## src/rtl/cpu_wb_seq_divider.sv

```systemverilog
// ---------------------------------------------------------------------------
// cpu_wb_seq_divider
//   Multi-cycle unsigned restoring divider for the execute/writeback path.
//   Produces one quotient bit per clock using a single carry-lookahead adder
//   (DATA_WID+1 bits) for the trial subtraction.
//
// Ports:
//   clk         - rising-edge clock
//   rst         - asynchronous active-high reset
//   start       - division request, honoured only in IDLE or DONE
//   dividend    - numerator, captured on the accepting edge
//   divisor     - denominator, captured on the accepting edge
//   busy        - high while iterating (CALC)
//   done        - one-cycle pulse when quotient/remainder become valid
//   quotient    - registered quotient (all ones on divide by zero)
//   remainder   - registered remainder (dividend on divide by zero)
//   div_by_zero - set with done for a zero divisor, cleared on next accept
//
// Also contains cpu_wb_cla_adder, the generic carry-lookahead adder.
// ---------------------------------------------------------------------------

module cpu_wb_cla_adder #(
    parameter int WID = 33
) (
    input  logic [WID-1:0] in1,
    input  logic [WID-1:0] in2,
    input  logic           carry_in,
    output logic [WID-1:0] sum,
    output logic           carry_out
);
    logic [WID-1:0] gen_s;
    logic [WID-1:0] prop_s;
    logic [WID:0]   carry_s;

    assign gen_s  = in1 & in2;
    assign prop_s = in1 ^ in2;

    // Carry chain from generate/propagate terms; synthesis flattens it into lookahead logic.
    always_comb begin
        logic run_s;
        carry_s = {(WID+1){1'b0}};
        run_s   = carry_in;
        for (int i = 0; i < WID; i++) begin
            carry_s[i] = run_s;
            run_s      = gen_s[i] | (prop_s[i] & run_s);
        end
        carry_s[WID] = run_s;
    end

    assign sum       = prop_s ^ carry_s[WID-1:0];
    assign carry_out = carry_s[WID];
endmodule

module cpu_wb_seq_divider #(
    parameter int DATA_WID = 32,
    parameter int CNT_WID  = 6
) (
    input  logic                clk,
    input  logic                rst,
    input  logic                start,
    input  logic [DATA_WID-1:0] dividend,
    input  logic [DATA_WID-1:0] divisor,
    output logic                busy,
    output logic                done,
    output logic [DATA_WID-1:0] quotient,
    output logic [DATA_WID-1:0] remainder,
    output logic                div_by_zero
);
    // ST_DZ is a single wait cycle for a zero divisor so that done lands
    // one cycle after the accepting edge; busy stays low through it.
    typedef enum logic [1:0] {
        ST_IDLE = 2'd0,
        ST_CALC = 2'd1,
        ST_DZ   = 2'd2,
        ST_DONE = 2'd3
    } state_t;

    state_t              state_r;
    state_t              state_s;
    logic [DATA_WID-1:0] dq_r;          // dividend shifts out of the top, quotient bits shift in at the bottom
    logic [DATA_WID-1:0] dvs_r;
    logic [DATA_WID:0]   rem_r;         // partial remainder R
    logic [CNT_WID-1:0]  cnt_r;
    logic [DATA_WID-1:0] quotient_r;
    logic [DATA_WID-1:0] remainder_r;
    logic                dbz_r;

    logic [DATA_WID:0]   trial_s;
    logic [DATA_WID:0]   diff_s;
    logic [DATA_WID:0]   rem_next_s;
    logic [DATA_WID-1:0] dq_next_s;
    logic                no_borrow_s;
    logic                last_s;
    logic                divisor_zero_s;
    logic                unused_rem_msb_s;

    // R's MSB only ever holds 0 after an accepted subtraction; it never feeds the next trial.
    assign unused_rem_msb_s = rem_r[DATA_WID];

    assign trial_s        = {rem_r[DATA_WID-1:0], dq_r[DATA_WID-1]};
    assign last_s         = (cnt_r == CNT_WID'(DATA_WID - 1));
    assign divisor_zero_s = (divisor == {DATA_WID{1'b0}});

    // Trial subtraction T - {0, divisor}: carry_out = 1 means no borrow.
    cpu_wb_cla_adder #(
        .WID (DATA_WID + 1)
    ) u_trial_sub (
        .in1       (trial_s),
        .in2       (~{1'b0, dvs_r}),
        .carry_in  (1'b1),
        .sum       (diff_s),
        .carry_out (no_borrow_s)
    );

    // Restoring step: keep the difference when it did not borrow, else keep T.
    always_comb begin
        dq_next_s = {dq_r[DATA_WID-2:0], no_borrow_s};
        if (no_borrow_s) begin
            rem_next_s = diff_s;
        end else begin
            rem_next_s = trial_s;
        end
    end

    // State register.
    always_ff @(posedge clk or posedge rst) begin
        if (rst) begin
            state_r <= ST_IDLE;
        end else begin
            state_r <= state_s;
        end
    end

    // Next-state logic; DONE accepts a new start exactly like IDLE.
    always_comb begin
        state_s = state_r;
        case (state_r)
            ST_IDLE, ST_DONE: begin
                if (start) begin
                    if (divisor_zero_s) begin
                        state_s = ST_DZ;
                    end else begin
                        state_s = ST_CALC;
                    end
                end else begin
                    state_s = ST_IDLE;
                end
            end
            ST_CALC: begin
                if (last_s) begin
                    state_s = ST_DONE;
                end else begin
                    state_s = ST_CALC;
                end
            end
            ST_DZ:   state_s = ST_DONE;
            default: state_s = ST_IDLE;
        endcase
    end

    // Datapath: operand capture, iteration, and result registers loaded only on entry to DONE.
    always_ff @(posedge clk or posedge rst) begin
        if (rst) begin
            dq_r        <= {DATA_WID{1'b0}};
            dvs_r       <= {DATA_WID{1'b0}};
            rem_r       <= {(DATA_WID+1){1'b0}};
            cnt_r       <= {CNT_WID{1'b0}};
            quotient_r  <= {DATA_WID{1'b0}};
            remainder_r <= {DATA_WID{1'b0}};
            dbz_r       <= 1'b0;
        end else begin
            case (state_r)
                ST_IDLE, ST_DONE: begin
                    if (start) begin
                        dq_r  <= dividend;
                        dvs_r <= divisor;
                        rem_r <= {(DATA_WID+1){1'b0}};
                        cnt_r <= {CNT_WID{1'b0}};
                        dbz_r <= 1'b0;
                    end
                end
                ST_CALC: begin
                    rem_r <= rem_next_s;
                    dq_r  <= dq_next_s;
                    cnt_r <= cnt_r + CNT_WID'(1);
                    if (last_s) begin
                        quotient_r  <= dq_next_s;
                        remainder_r <= rem_next_s[DATA_WID-1:0];
                    end
                end
                ST_DZ: begin
                    quotient_r  <= {DATA_WID{1'b1}};
                    remainder_r <= dq_r;
                    dbz_r       <= 1'b1;
                end
                default: begin
                    dbz_r <= 1'b0;
                end
            endcase
        end
    end

    assign busy        = (state_r == ST_CALC);
    assign done        = (state_r == ST_DONE);
    assign quotient    = quotient_r;
    assign remainder   = remainder_r;
    assign div_by_zero = dbz_r;
endmodule

```

## config.mk

```make
export PLATFORM = ihp-sg13g2
export DESIGN_NAME = cpu_wb_seq_divider
export DESIGN_NICKNAME = d
export VERILOG_FILES = /design/src/rtl/cpu_wb_seq_divider.sv
export SDC_FILE = /design/constraint.sdc
export NUM_CORES = 1
export LEC_CHECK = 0
export ABC_AREA = 1
export BUFFER_PORTS_ARGS = -buffer_cell sg13g2_buf_2
export CORE_ASPECT_RATIO = 0.75
export CORE_MARGIN = 24
export CORE_UTILIZATION = 58
export DETAILED_ROUTE_END_ITERATION = 8
export PLACE_DENSITY = 0.82
export SETUP_SLACK_MARGIN = 0.1
export SLEW_MARGIN = 0
export SYNTH_ARGS = -nofsm -noshare
export SYNTH_HDL_FRONTEND = slang
export SYNTH_HIERARCHICAL = 1
export SYNTH_SLANG_ARGS = --single-unit
```

## constraint.sdc

```tcl
create_clock -name clk -period 5.3 [get_ports clk]
set_input_delay 0.795 -clock clk [delete_from_list [all_inputs] [get_ports clk]]
set_output_delay 0.795 -clock clk [all_outputs]
set_load 0.02 [all_outputs]
```

Word-level counts from Yosys, hierarchy flattened

Cells that the tools add are included.
W data, S select, Z words.

Register bits: 169
Output and inout port bits: 67
Input bits: 67

Add/subtract/negate cells: 1
Bitwise gates (word level): 69
Equality and inequality tests: 6
Muxes and demuxes: 17
Reductions and logical operators: 10

Operator list:

| cell                  | number |
|---|---|
| $pmux W32 S2          | 4 |
| $mux W32              | 5 |
| $and A33 B33 Y33      | 1 |
| $not A32 Y33          | 1 |
| $or A1 B1 Y1          | 33 |
| $xor A33 B33 Y33      | 1 |
| $and A1 B1 Y1         | 32 |
| $logic_not A32 Y1     | 1 |
| $xor A32 B32 Y32      | 1 |
| $pmux W6 S2           | 1 |
| $reduce_and A2 Y1     | 4 |
| $add A6 B1 Y6 const B | 1 |
| $eq A6 B5 Y1 const B  | 1 |
| $mux W2               | 3 |
| $mux W6               | 1 |
| $pmux W2 S3           | 1 |
| $reduce_bool A2 Y1    | 3 |
| $eq A2 B2 Y1 const B  | 2 |
| $eq A2 B1 Y1 const B  | 1 |
| $logic_not A2 Y1      | 1 |
| $ne A2 B1 Y1 const B  | 1 |
| $ne A2 B2 Y1 const B  | 1 |
| $pmux W1 S2           | 1 |
| $reduce_or A2 Y1      | 1 |
| $mux W1               | 1 |

Longest topological paths before layout

Gate-level depths: netlist of run 1.

Depth in word-level cells: 70
Mapped depth: 75

Modules after synthesis

Netlist of run 1, hierarchy kept.

By module, submodules not included:

| module             | area each (µm²) | cells an instance | times used |
|---|---|---|---|
| cpu_wb_seq_divider | 15,115.7        | 1,011             | 1 |
| cpu_wb_cla_adder   | 1,926.9         | 169               | 1 |

Least setup slack after synthesis of run 1

No wires, ideal clock.

Kind: reg-to-reg
From: register dvs_r[0]
To: register remainder_r[4], in the netlist remainder[4]
Arrival: 3.763 ns
Library setup time: 0.118 ns
Clock period less this slack: 3.881 ns
Setup slack: 1.419 ns
Path buffers: 2
Cell stages (with the launch flop): 75
Required time: 5.182 ns
Cells stage by stage: dfrbpq_1 -> inv_1 -> nor2_2 -> o21ai_1 -> nand2_1 -> nand2_2 -> nand2_2 -> nand2_2 -> nand2_2 -> nand2_2 -> nand2_2 -> nand2_2 -> nand2_2 -> nand2_2 -> nand2_2 -> nand2_2 -> nand2_2 -> nand2_2 -> [39 not listed] -> nand2_2 -> nand2_2 -> nand2_2 -> nand2_2 -> nand2_2 -> nand2_2 -> nand2_2 -> nand2_2 -> nand2_2 -> nand2_1 -> nand2_2 -> buf_2 -> buf_2 -> o21ai_1 -> nand2_1 -> o21ai_1 -> nand2_1 -> nand2_1

Word-level cells in the longest chain between the ends: 70

Ends and longest elaborated chain:

| what                                                 | line   | source |
|---|---|---|
| start: declaration                                   | 81     | `logic [DATA_WID-1:0] dvs_r;` |
| start signal: assignment                             | 165    | `dvs_r <= {DATA_WID{1'b0}};` |
| start signal: assignment                             | 176    | `dvs_r <= divisor;` |
| $not A32 Y33 *                                       | 109    | `.in2 (~{1'b0, dvs_r}),` |
| $and A33 B33 Y33 or $xor A33 B33 Y33 (tied branches) | 35, 36 |  |
| $or A1 B1 Y1 *                                       | 45     | `run_s = gen_s[i] \| (prop_s[i] & run_s);` |
| $and A1 B1 Y1 *                                      | 45     |  |
| $or A1 B1 Y1 *                                       | 45     |  |
| $and A1 B1 Y1 *                                      | 45     |  |
| $or A1 B1 Y1 *                                       | 45     |  |
| $and A1 B1 Y1 *                                      | 45     |  |
| [55 not listed]                                      | n/a    |  |
| $and A1 B1 Y1 *                                      | 45     |  |
| $or A1 B1 Y1 *                                       | 45     |  |
| $and A1 B1 Y1 *                                      | 45     |  |
| $or A1 B1 Y1 *                                       | 45     |  |
| via no_borrow_s                                      | 92     | `logic no_borrow_s;` |
| $mux W32 *                                           | 118    | `if (no_borrow_s) begin` |
| $mux W32 *                                           | 186    | `if (last_s) begin` |
| $pmux W32 S2 *                                       | 172    | `case (state_r)` |
| end signal: assignment                               | 169    | `remainder_r <= {DATA_WID{1'b0}};` |
| end signal: assignment                               | 188    | `remainder_r <= rem_next_s[DATA_WID-1:0];` |
| end signal: assignment                               | 193    | `remainder_r <= dq_r;` |
| end: declaration                                     | 85     | `logic [DATA_WID-1:0] remainder_r;` |

Mark *: on every way through the listed nets, which the timed path passes. The rest lies on a longest branch. The select of a mux whose other input is x is not followed.
A chain may end at the register's enable or synchronous reset.

Worst setup path after layout of run 1

From: register dvs_r[0]
To: register remainder_r[0], in the netlist remainder[0]

The elaborated chain is that of the path after synthesis.

==> results of run 1 <==
[power by group through the flow]
| stage | Combinational (uW) | Sequential, uW | Clock (uW) |
|---|---|---|---|
| 6_report | 851 | 2190 | 1320 |
| 5_1_grt | 956 | 2210 | 1390 |
| 4_1_cts | 850 | 2190 | 1330 |
| 3_5_place_dp | 841 | 2200 | 0 |
| 3_3_place_gp | 817 | 2190 | 0 |
| 2_1_floorplan | 607 | 2220 | 0 |
[path summary, 6_finish.rpt]
| path | endpoint | slack, ns | depth (start not counted) |
|---|---|---|---|
| min reg2reg | quotient[17] | 0.30 | 2 |
| max reg2reg | remainder[0] | 0.70 | 75 |
| max | remainder[0] | 0.70 | 75 |
| max in group asynchronous | dvs_r[23] | 3.26 | 7 |
| min in group asynchronous | dq_r[5] | 0.77 | 2 |
| min | quotient[17] | 0.30 | 2 |
[critical path: cells and delay by family, from the launching register on]
kind | cells | cell delay [ns]
flops | 1 | 0.17
buf+inv | 4 | 0.53
simple gates | 68 | 3.50
compound gates | 3 | 0.30
[stage by stage]
step	total power [uW]	cell area (um2)	hold WS [ns]	utilization, %	instances
global route	4550	19800	0.308	69.8	1421
floorplan	2820	17000	0.271	-	1178
detailed placement	3040	18300	0.289	64.4	1363
finish	4360	19800	0.297	69.8	1421
global placement	3010	18300	0.278	64.4	1363
CTS	4360	19800	0.297	69.8	1421
[per-layer routing]
metal	vias up	global-route usage (%)	share of wire (%)
Metal5	-	0	0.038
Metal4	2	0.134	2.4
Metal3	162	14.7	42
Metal2	3669	24.1	55
Metal1	4348	-	-
[area by class of cell]
class                           instances  area, um2
Timing Repair Buffer                  255       2090
Fill cell                            1376       8570
Tie cell                                3       21.8
Inverter                              110        613
Clock buffer                           49       1500
Multi-Input combinational cell        826       7280
Clock inverter                          9       49.0
Sequential cell                       169       8280
[registers in the layout (all words and copies together) (netlist names)]
| name | flops |
|---|---|
| cnt_r | 6 |
| dvs_r | 32 |
| dq_r | 32 |
| quotient | 32 |
| state_r | 2 |
| rem_r | 32 |
| remainder | 32 |
| div_by_zero | 1 |
==> run metrics, run 1 <==
status complete, but fails checks; failing checks max-fanout violations; CP peak stage delay ~0.17 ns; crit start category register; Worst-Skew Late Latency about 0.37 ns; H-tree lvl count 5; worst hold path class reg2reg; number of global-route vias before repair about 8300; RSZ-0062 raised after global routing no; share of cells above drive strength 1 roughly 18%; worst slew pin tran between 0.2 and 0.3 ns; initial antenna violation count 0; crit path from dvs_r[0]; Mapped Cells around 1200; Clock Skew between 0.007 and 0.008 ns; leading cell type in the layout, fill and taps excluded nand2_1; launching point of the worst reg2reg path dvs_r[0]; wl on Metal2 approximately 19000 um; DIE AREA ~0.048 mm2; Initial DRC Count around 470; Vias between 8000 and 9000; Sink Count ~170; GR Util All Layers a little under a tenth; most frequent cells in the layout 280 x nand2_1, 169 x dfrbpq_1, 133 x buf_2; DIE WIDTH about 250 um; Leakage 0.665 uW; die height between 150 and 200 um; Hold Startpoint quotient[17]; CP Data Arrival Time just under 5 ns; WL Metal3 about 15000 um; tap cells 0; CP Max Fanout 8; antenna diode count 0; vias per cell 5.76; I/O pins 134; per-cell routed wire length about 24 um; Critical Path Most Common Cell nand2_2; CTS tree built; drc violations 0; DP HPWL approximately 27000 um; final hold vios 0; pin count of the biggest net entering global routing 17; clk buf depth 3; Cell Area, Synth about 0.017 mm2; syn_area_per_cell between 10 and 15 um2; total grt overflow 0; Final GP Congestion approximately 0.54; Setup violations, final 0; drt total wl between 30000 and 40000 um; post-CTS sizing 0; setup tns final 0 ns; wire length on Metal4 832 um; postcts setup bufs 0; Switching Share 24.2%; First-pass DRT Iterations 4; Worst-path clk slew approximately 0.030 ns; Fmax about 0.22 GHz; min Tclk post-route around 4.6 ns; CTS Hold Bufs 0; P_int approximately 3300 uW; max-fanout violation count 1; Port-buffer cells about 130; first-pass GRT wire length 54600 um; Clk network pwr share 30.3%; Max-slew headroom 89.2%; Tcrit/Tclk final ~87%; Synthesis Warnings 4; final setup margin 0.700 ns; Req. time, crit path 5.55 ns; Site Rows 38; Routed Antenna Nets 0; combinational group share of total power 19.5%; P per Cell Area ~220 mW/mm2; sequential share of power around half; maxcap violations 0; CTS root buf buf_8; Core ar. roughly 0.028 mm2; Place WS between 0.7 and 0.8 ns; initial cell density of the core approximately three fifths; crit path kind reg2reg; number of nets in the layout between 1000 and 1500; P_sw between 1000 and 1500 uW; Num CTS Buffers a little under 50; largest vdd supply drop 4.48 mV; critical path endpoint category register; max-slew violation count 0; Area growth syn-to-layout 16.6%; Slowest-stage cell, CP dfrbpq_1
No activity file was read; power rests on OpenSTA's default activity.
==> inputs of run 2 (changes only) <==
Settings changed: CORE_UTILIZATION 58 to 35, PLACE_DENSITY 0.82 to unset, RECOVER_POWER set to 100.
==> run 2 against run 1 <==
- via count down 1.7%
- total power fell by 0.39%
- the flow still finishes with violations (max-fanout violations)
- cell count increased by 0.28%
==> run metrics, run 2 (synthesis gave the netlist of run 1 again) <==
CP Data Arrival Time 4.99 ns (+0.14 ns); P_sw 1050 uW (-0.64%); crit path kind reg2reg; CP peak stage delay 0.17 ns (about the same); Final GP Congestion 0.553 (+2.3%); Num CTS Buffers 49 (unchanged); antenna diode count 0 (unchanged); final hold vios 0 (unchanged); max-fanout violation count 1 (unchanged); I/O pins 134 (unchanged); First-pass DRT Iterations 4 (unchanged); pin count of the biggest net entering global routing 17 (unchanged); CTS root buf buf_8; Clock Skew 0.00619 ns (-0.00116 ns); max-slew violation count 0 (unchanged); drt total wl 37400 um (+8.2%); P_int 3290 uW (-0.34%); Leakage 1.79 uW (+170%); most frequent cells in the layout 285 x nand2_1, 192 x buf_1, 169 x dfrbpq_1; crit start category register; Req. time, crit path 5.56 ns (about the same); postcts setup bufs 0 (unchanged); CTS tree built; failing checks max-fanout violations; H-tree lvl count 5 (unchanged); Fmax 0.211 GHz (-2.9%); drc violations 0 (unchanged); per-cell routed wire length 26.2 um (+7.9%); crit path to remainder[20]; Initial DRC Count 332 (-29%); final setup margin 0.561 ns (-0.139 ns); Area growth syn-to-layout 15.9%; tap cells 0 (unchanged); setup tns final 0 ns (unchanged); Port-buffer cells 133 (unchanged); min Tclk post-route 4.74 ns (+0.139 ns); sequential share of power 50.4% (+0.2 points); Worst-path clk slew 0.03 ns (about the same); DP HPWL 30100 um (+9.9%); Site Rows 49 (+29%); launching point of the worst reg2reg path dvs_r[0]; vias per cell 5.64 (-2.0%); critical path endpoint category register; worst slew pin tran 0.393 ns (+0.122 ns); clk buf depth 3 (unchanged); Tcrit/Tclk final 89.4% (+2.6 points); largest vdd supply drop 14.3 mV (+220%); GR Util All Layers 6.77% (-2.7 points); Worst R2R End remainder[20]; FF-to-FF path depth 75 (unchanged); Slowest-stage cell, CP dfrbpq_1; status complete, but fails checks; Worst-Skew Late Latency 0.38 ns (about the same); post-CTS sizing 0 (unchanged); Core ar. 0.0471 mm2 (+66%); crit path from dvs_r[0]; share of cells above drive strength 1 12.7% (-5.3 points); Routed Antenna Nets 0 (unchanged); maxcap violations 0 (unchanged); DIE AREA 0.0723 mm2 (+50%); CTS Hold Bufs 0 (unchanged); Place WS 0.729 ns (-0.0269 ns); Clk network pwr share 30.7% (+0.4 points); initial cell density of the core 36.1% (-24 points); Switching Share 24.2% (-0.061 points); initial antenna violation count 0 (unchanged); Critical Path Most Common Cell nand2_2; Sink Count 169 (unchanged); RSZ-0062 raised after global routing no; first-pass GRT wire length 57800 um (+5.8%); number of nets in the layout 1485 (+0.27%); worst hold path class reg2reg; P per Cell Area 220 mW/mm2 (+0.25%); Setup violations, final 0 (unchanged); CP Max Fanout 8 (unchanged); combinational group share of total power 18.9% (-0.6 points); Max-slew headroom 84.3% (-4.9 points); number of global-route vias before repair 8633 (+3.5%); total grt overflow 0 (unchanged); die height 239 um (+22%); leading cell type in the layout, fill and taps excluded nand2_1; Vias 8038 (-1.7%); setup slack, reg-to-reg 0.56 ns (-0.14 ns); DIE WIDTH 303 um (+23%)
[run 2: cell count changes in the layout (fill, tap and decap cells not counted), sizes merged]
cell	previous run	this run
buf	304	308
[run 2: cell type report]
class,count,area [um2]
Tie cell,3,21.8
Fill cell,3035,27400
Multi-Input combinational cell,826,7250
Clock buffer,49,1500
Clock inverter,9,49.0
Inverter,110,606
Timing Repair Buffer,259,2000
Sequential cell,169,8280
[run 2: worst min path at each step]
stage	from	to	slack [ns]	depth (start not counted)
2_1_floorplan	cnt_r[1]	cnt_r[1]	0.27	2
3_3_place_gp	div_by_zero	div_by_zero	0.28	2
3_5_place_dp	quotient[30]	quotient[30]	0.29	2
4_1_cts	quotient[30]	quotient[30]	0.30	2
5_1_grt	remainder[13]	remainder[13]	0.31	2
6_report	quotient[30]	quotient[30]	0.29	2
[run 2: stage by stage]
step                      util [%]  cell area, um2  total power, uW  std cells  hold slack (ns)
after floorplan                  -           17000             2820       1178            0.271
after global placement        38.9           18300             3020       1367            0.278
after detailed placement      38.9           18300             3040       1367            0.291
after CTS                     42.2           19900             4380       1425            0.298
after global routing          41.8           19700             4540       1425            0.310
final                         41.8           19700             4350       1425            0.294
[run 2: routing by layer]
metal / wire, um / track usage, % / part of all wire (%)
Metal2: 19700 / 15.9 / 53
Metal4: 498 / 0 / 1.3
Metal3: 17200 / 11.5 / 46
Metal5: 0 / 0 / 0
[run 2: power groups by stage]
stage | combinational, uW | clock [uW] | sequential [uW]
floorplan | 607 | 0 | 2220
global placement | 825 | 0 | 2200
detailed placement | 838 | 0 | 2210
CTS | 845 | 1350 | 2190
global route | 931 | 1400 | 2210
finish | 823 | 1330 | 2190
[run 2: worst max-delay path: cells and delay by family, from the launching register on]
family,cells,cell delay (ns)
simple gates,68,3.64
compound gates,3,0.30
buf+inv,4,0.54
flops,1,0.17
==> inputs of run 3 (changes only) <==
Settings changed: CORE_MARGIN 24 to unset, CTS_CLUSTER_DIAMETER set to 40.
==> run 3 against run 2 <==
- the flow still finishes with violations (max-fanout violations)
- hold slack lost 0.0020 ns
- die area fell by 9.5%
- global-route usage increased by 0.47 points
- sequential power about the same
- total power about the same
- critical path depth unchanged
- critical endpoint is now remainder[2]
==> run metrics, run 3 (synthesis gave the netlist of run 1 again) <==
status complete, but fails checks; failing checks max-fanout violations; Place WS 0.764 ns (+0.0347 ns); per-cell routed wire length 25.1 um (-4.3%); vias per cell 5.59 (-0.98%); postcts setup bufs 0 (unchanged); Hold Startpoint quotient[27]; final setup margin 0.627 ns (+0.0654 ns); Site Rows 50 (+2.0%); CP Data Arrival Time 4.93 ns (-0.06 ns); launching point of the worst reg2reg path dvs_r[0]; crit start category register; Critical Path Most Common Cell nand2_2; share of cells above drive strength 1 12.6% (-0.088 points); clk buf depth 3 (unchanged); max-slew violation count 0 (unchanged); Sink Count 169 (unchanged); largest vdd supply drop 5.71 mV (-60%); Worst-path clk slew 0.03 ns (about the same); WP buf/inv 4 (unchanged); final hold vios 0 (unchanged); DIE WIDTH 290 um (-4.3%); Tcrit/Tclk final 88.2% (-1.2 points); Core ar. 0.0480 mm2 (+1.8%); min Tclk post-route 4.67 ns (-0.0654 ns); CTS tree built; total grt overflow 0 (unchanged); CTS root buf buf_8; Leakage 1.86 uW (+3.6%); Worst path top cell family by delay simple AND/OR/NAND/NOR gates; pin count of the biggest net entering global routing 17 (unchanged); footprint of the multi-input gates 0.00726 mm2 (about the same); tap cells 0 (unchanged); Post-DP Area 0.0183 mm2 (about the same); Clock Skew 0.00914 ns (+0.00295 ns); worst hold path class reg2reg; drt total wl 35800 um (-4.1%); initial antenna violation count 0 (unchanged); fin area 0.0197 mm2 (about the same); DP HPWL 28800 um (-4.1%); Initial DRC Count 344 (+3.6%); most frequent cells in the layout 284 x nand2_1, 196 x buf_1, 169 x dfrbpq_1; critical path endpoint category register; antenna diode count 0 (unchanged); CTS Hold Bufs 0 (unchanged); Area growth syn-to-layout 16.0% (about the same); crit path kind reg2reg; GR Util All Layers 7.24% (+0.47 points); die height 226 um (-5.4%); P per Cell Area 220 mW/mm2 (about the same); initial cell density of the core 35.5% (-0.66 points); Vias 7970 (-0.85%); Register Area 0.00828 mm2 (unchanged); max-fanout violation count 1 (unchanged); H-tree lvl count 5 (unchanged); first-pass GRT wire length 55500 um (-3.9%); DIE AREA 0.0654 mm2 (-9.5%); Routed Antenna Nets 0 (unchanged); RSZ-0062 raised after global routing no; number of global-route vias before repair 8453 (-2.1%); Final GP Congestion 0.527 (-4.7%); Setup violations, final 0 (unchanged); Fmax 0.214 GHz (+1.4%); drc violations 0 (unchanged); crit path from dvs_r[0]; post-CTS sizing 0 (unchanged); number of nets in the layout 1487 (+0.13%); PnR Total Power 4350 uW (about the same); Req. time, crit path 5.56 ns (about the same); CP peak stage delay 0.18 ns (about the same); Max-slew headroom 86.3% (+1.9 points); I/O pins 134 (unchanged); maxcap violations 0 (unchanged); CP Max Fanout 8 (unchanged); First-pass DRT Iterations 6 (+2); Port-buffer cells 133 (unchanged); Num CTS Buffers 49 (unchanged); Filler Cells Inserted 3088 (+1.7%); Slowest-stage cell, CP buf_1; worst slew pin tran 0.344 ns (-0.0489 ns); Worst-Skew Late Latency 0.38 ns (about the same); setup tns final 0 ns (unchanged); leading cell type in the layout, fill and taps excluded nand2_1
-- run 3: changes by cell type in the layout (fill, tap and decap cells not counted) --
| cell | delta |
|---|---|
| buf_1 | +4 |
| buf_2 | -2 |
| nand2_2 | +1 |
| nand2_1 | -1 |
-- run 3: layout make-up --
cell class              count  area share, %
inverters                 110           3.07
flip-flops and latches    169           42.0
clock inverters             9          0.248
clock buffers              49           7.62
tie cells                   3          0.110
repair buffers            261           10.2
multi-input cells         826           36.8
-- run 3: worst min-delay path, delay by kind of cell, from the launching register on --
| kind | cells | cell delay, ns |
|---|---|---|
| DFF | 1 | 0.17 |
| and+or+nand+nor | 2 | 0.08 |
-- run 3: path summary, 6_finish.rpt --
kind                            cells after the start           end  slack (ns)
worst max-delay path                               75  remainder[2]        0.63
worst min-delay path                                2  quotient[27]        0.29
worst max register to register                     75  remainder[2]        0.63
worst min register to register                      2  quotient[27]        0.29
max in group asynchronous                           7  quotient[24]        3.25
min in group asynchronous                           2   quotient[2]        0.79
-- run 3: through the flow --
stage	std cells	utilization (%)	hold slack, ns
after floorplan	1178	-	0.271
after global placement	1369	38.2	0.282
after detailed placement	1369	38.2	0.289
after CTS	1427	41.4	0.296
after global routing	1427	41.1	0.309
final	1427	41.1	0.291
-- run 3: power breakdown --
| part | internal, uW | switching [uW] |
|---|---|---|
| logic | 306 | 521 |
| clock network | 901 | 430 |
| registers | 2090 | 96.7 |
-- run 3: per-layer routing --
| metal | vias to the layer above | track usage (%) | wire length, um |
|---|---|---|---|
| Metal1 | 4352 | - | - |
| Metal2 | 3523 | 17.3 | 18900 |
| Metal3 | 95 | 12.1 | 16500 |
| Metal4 | 0 | 0.0463 | 377 |
| Metal5 | - | 0 | 0 |
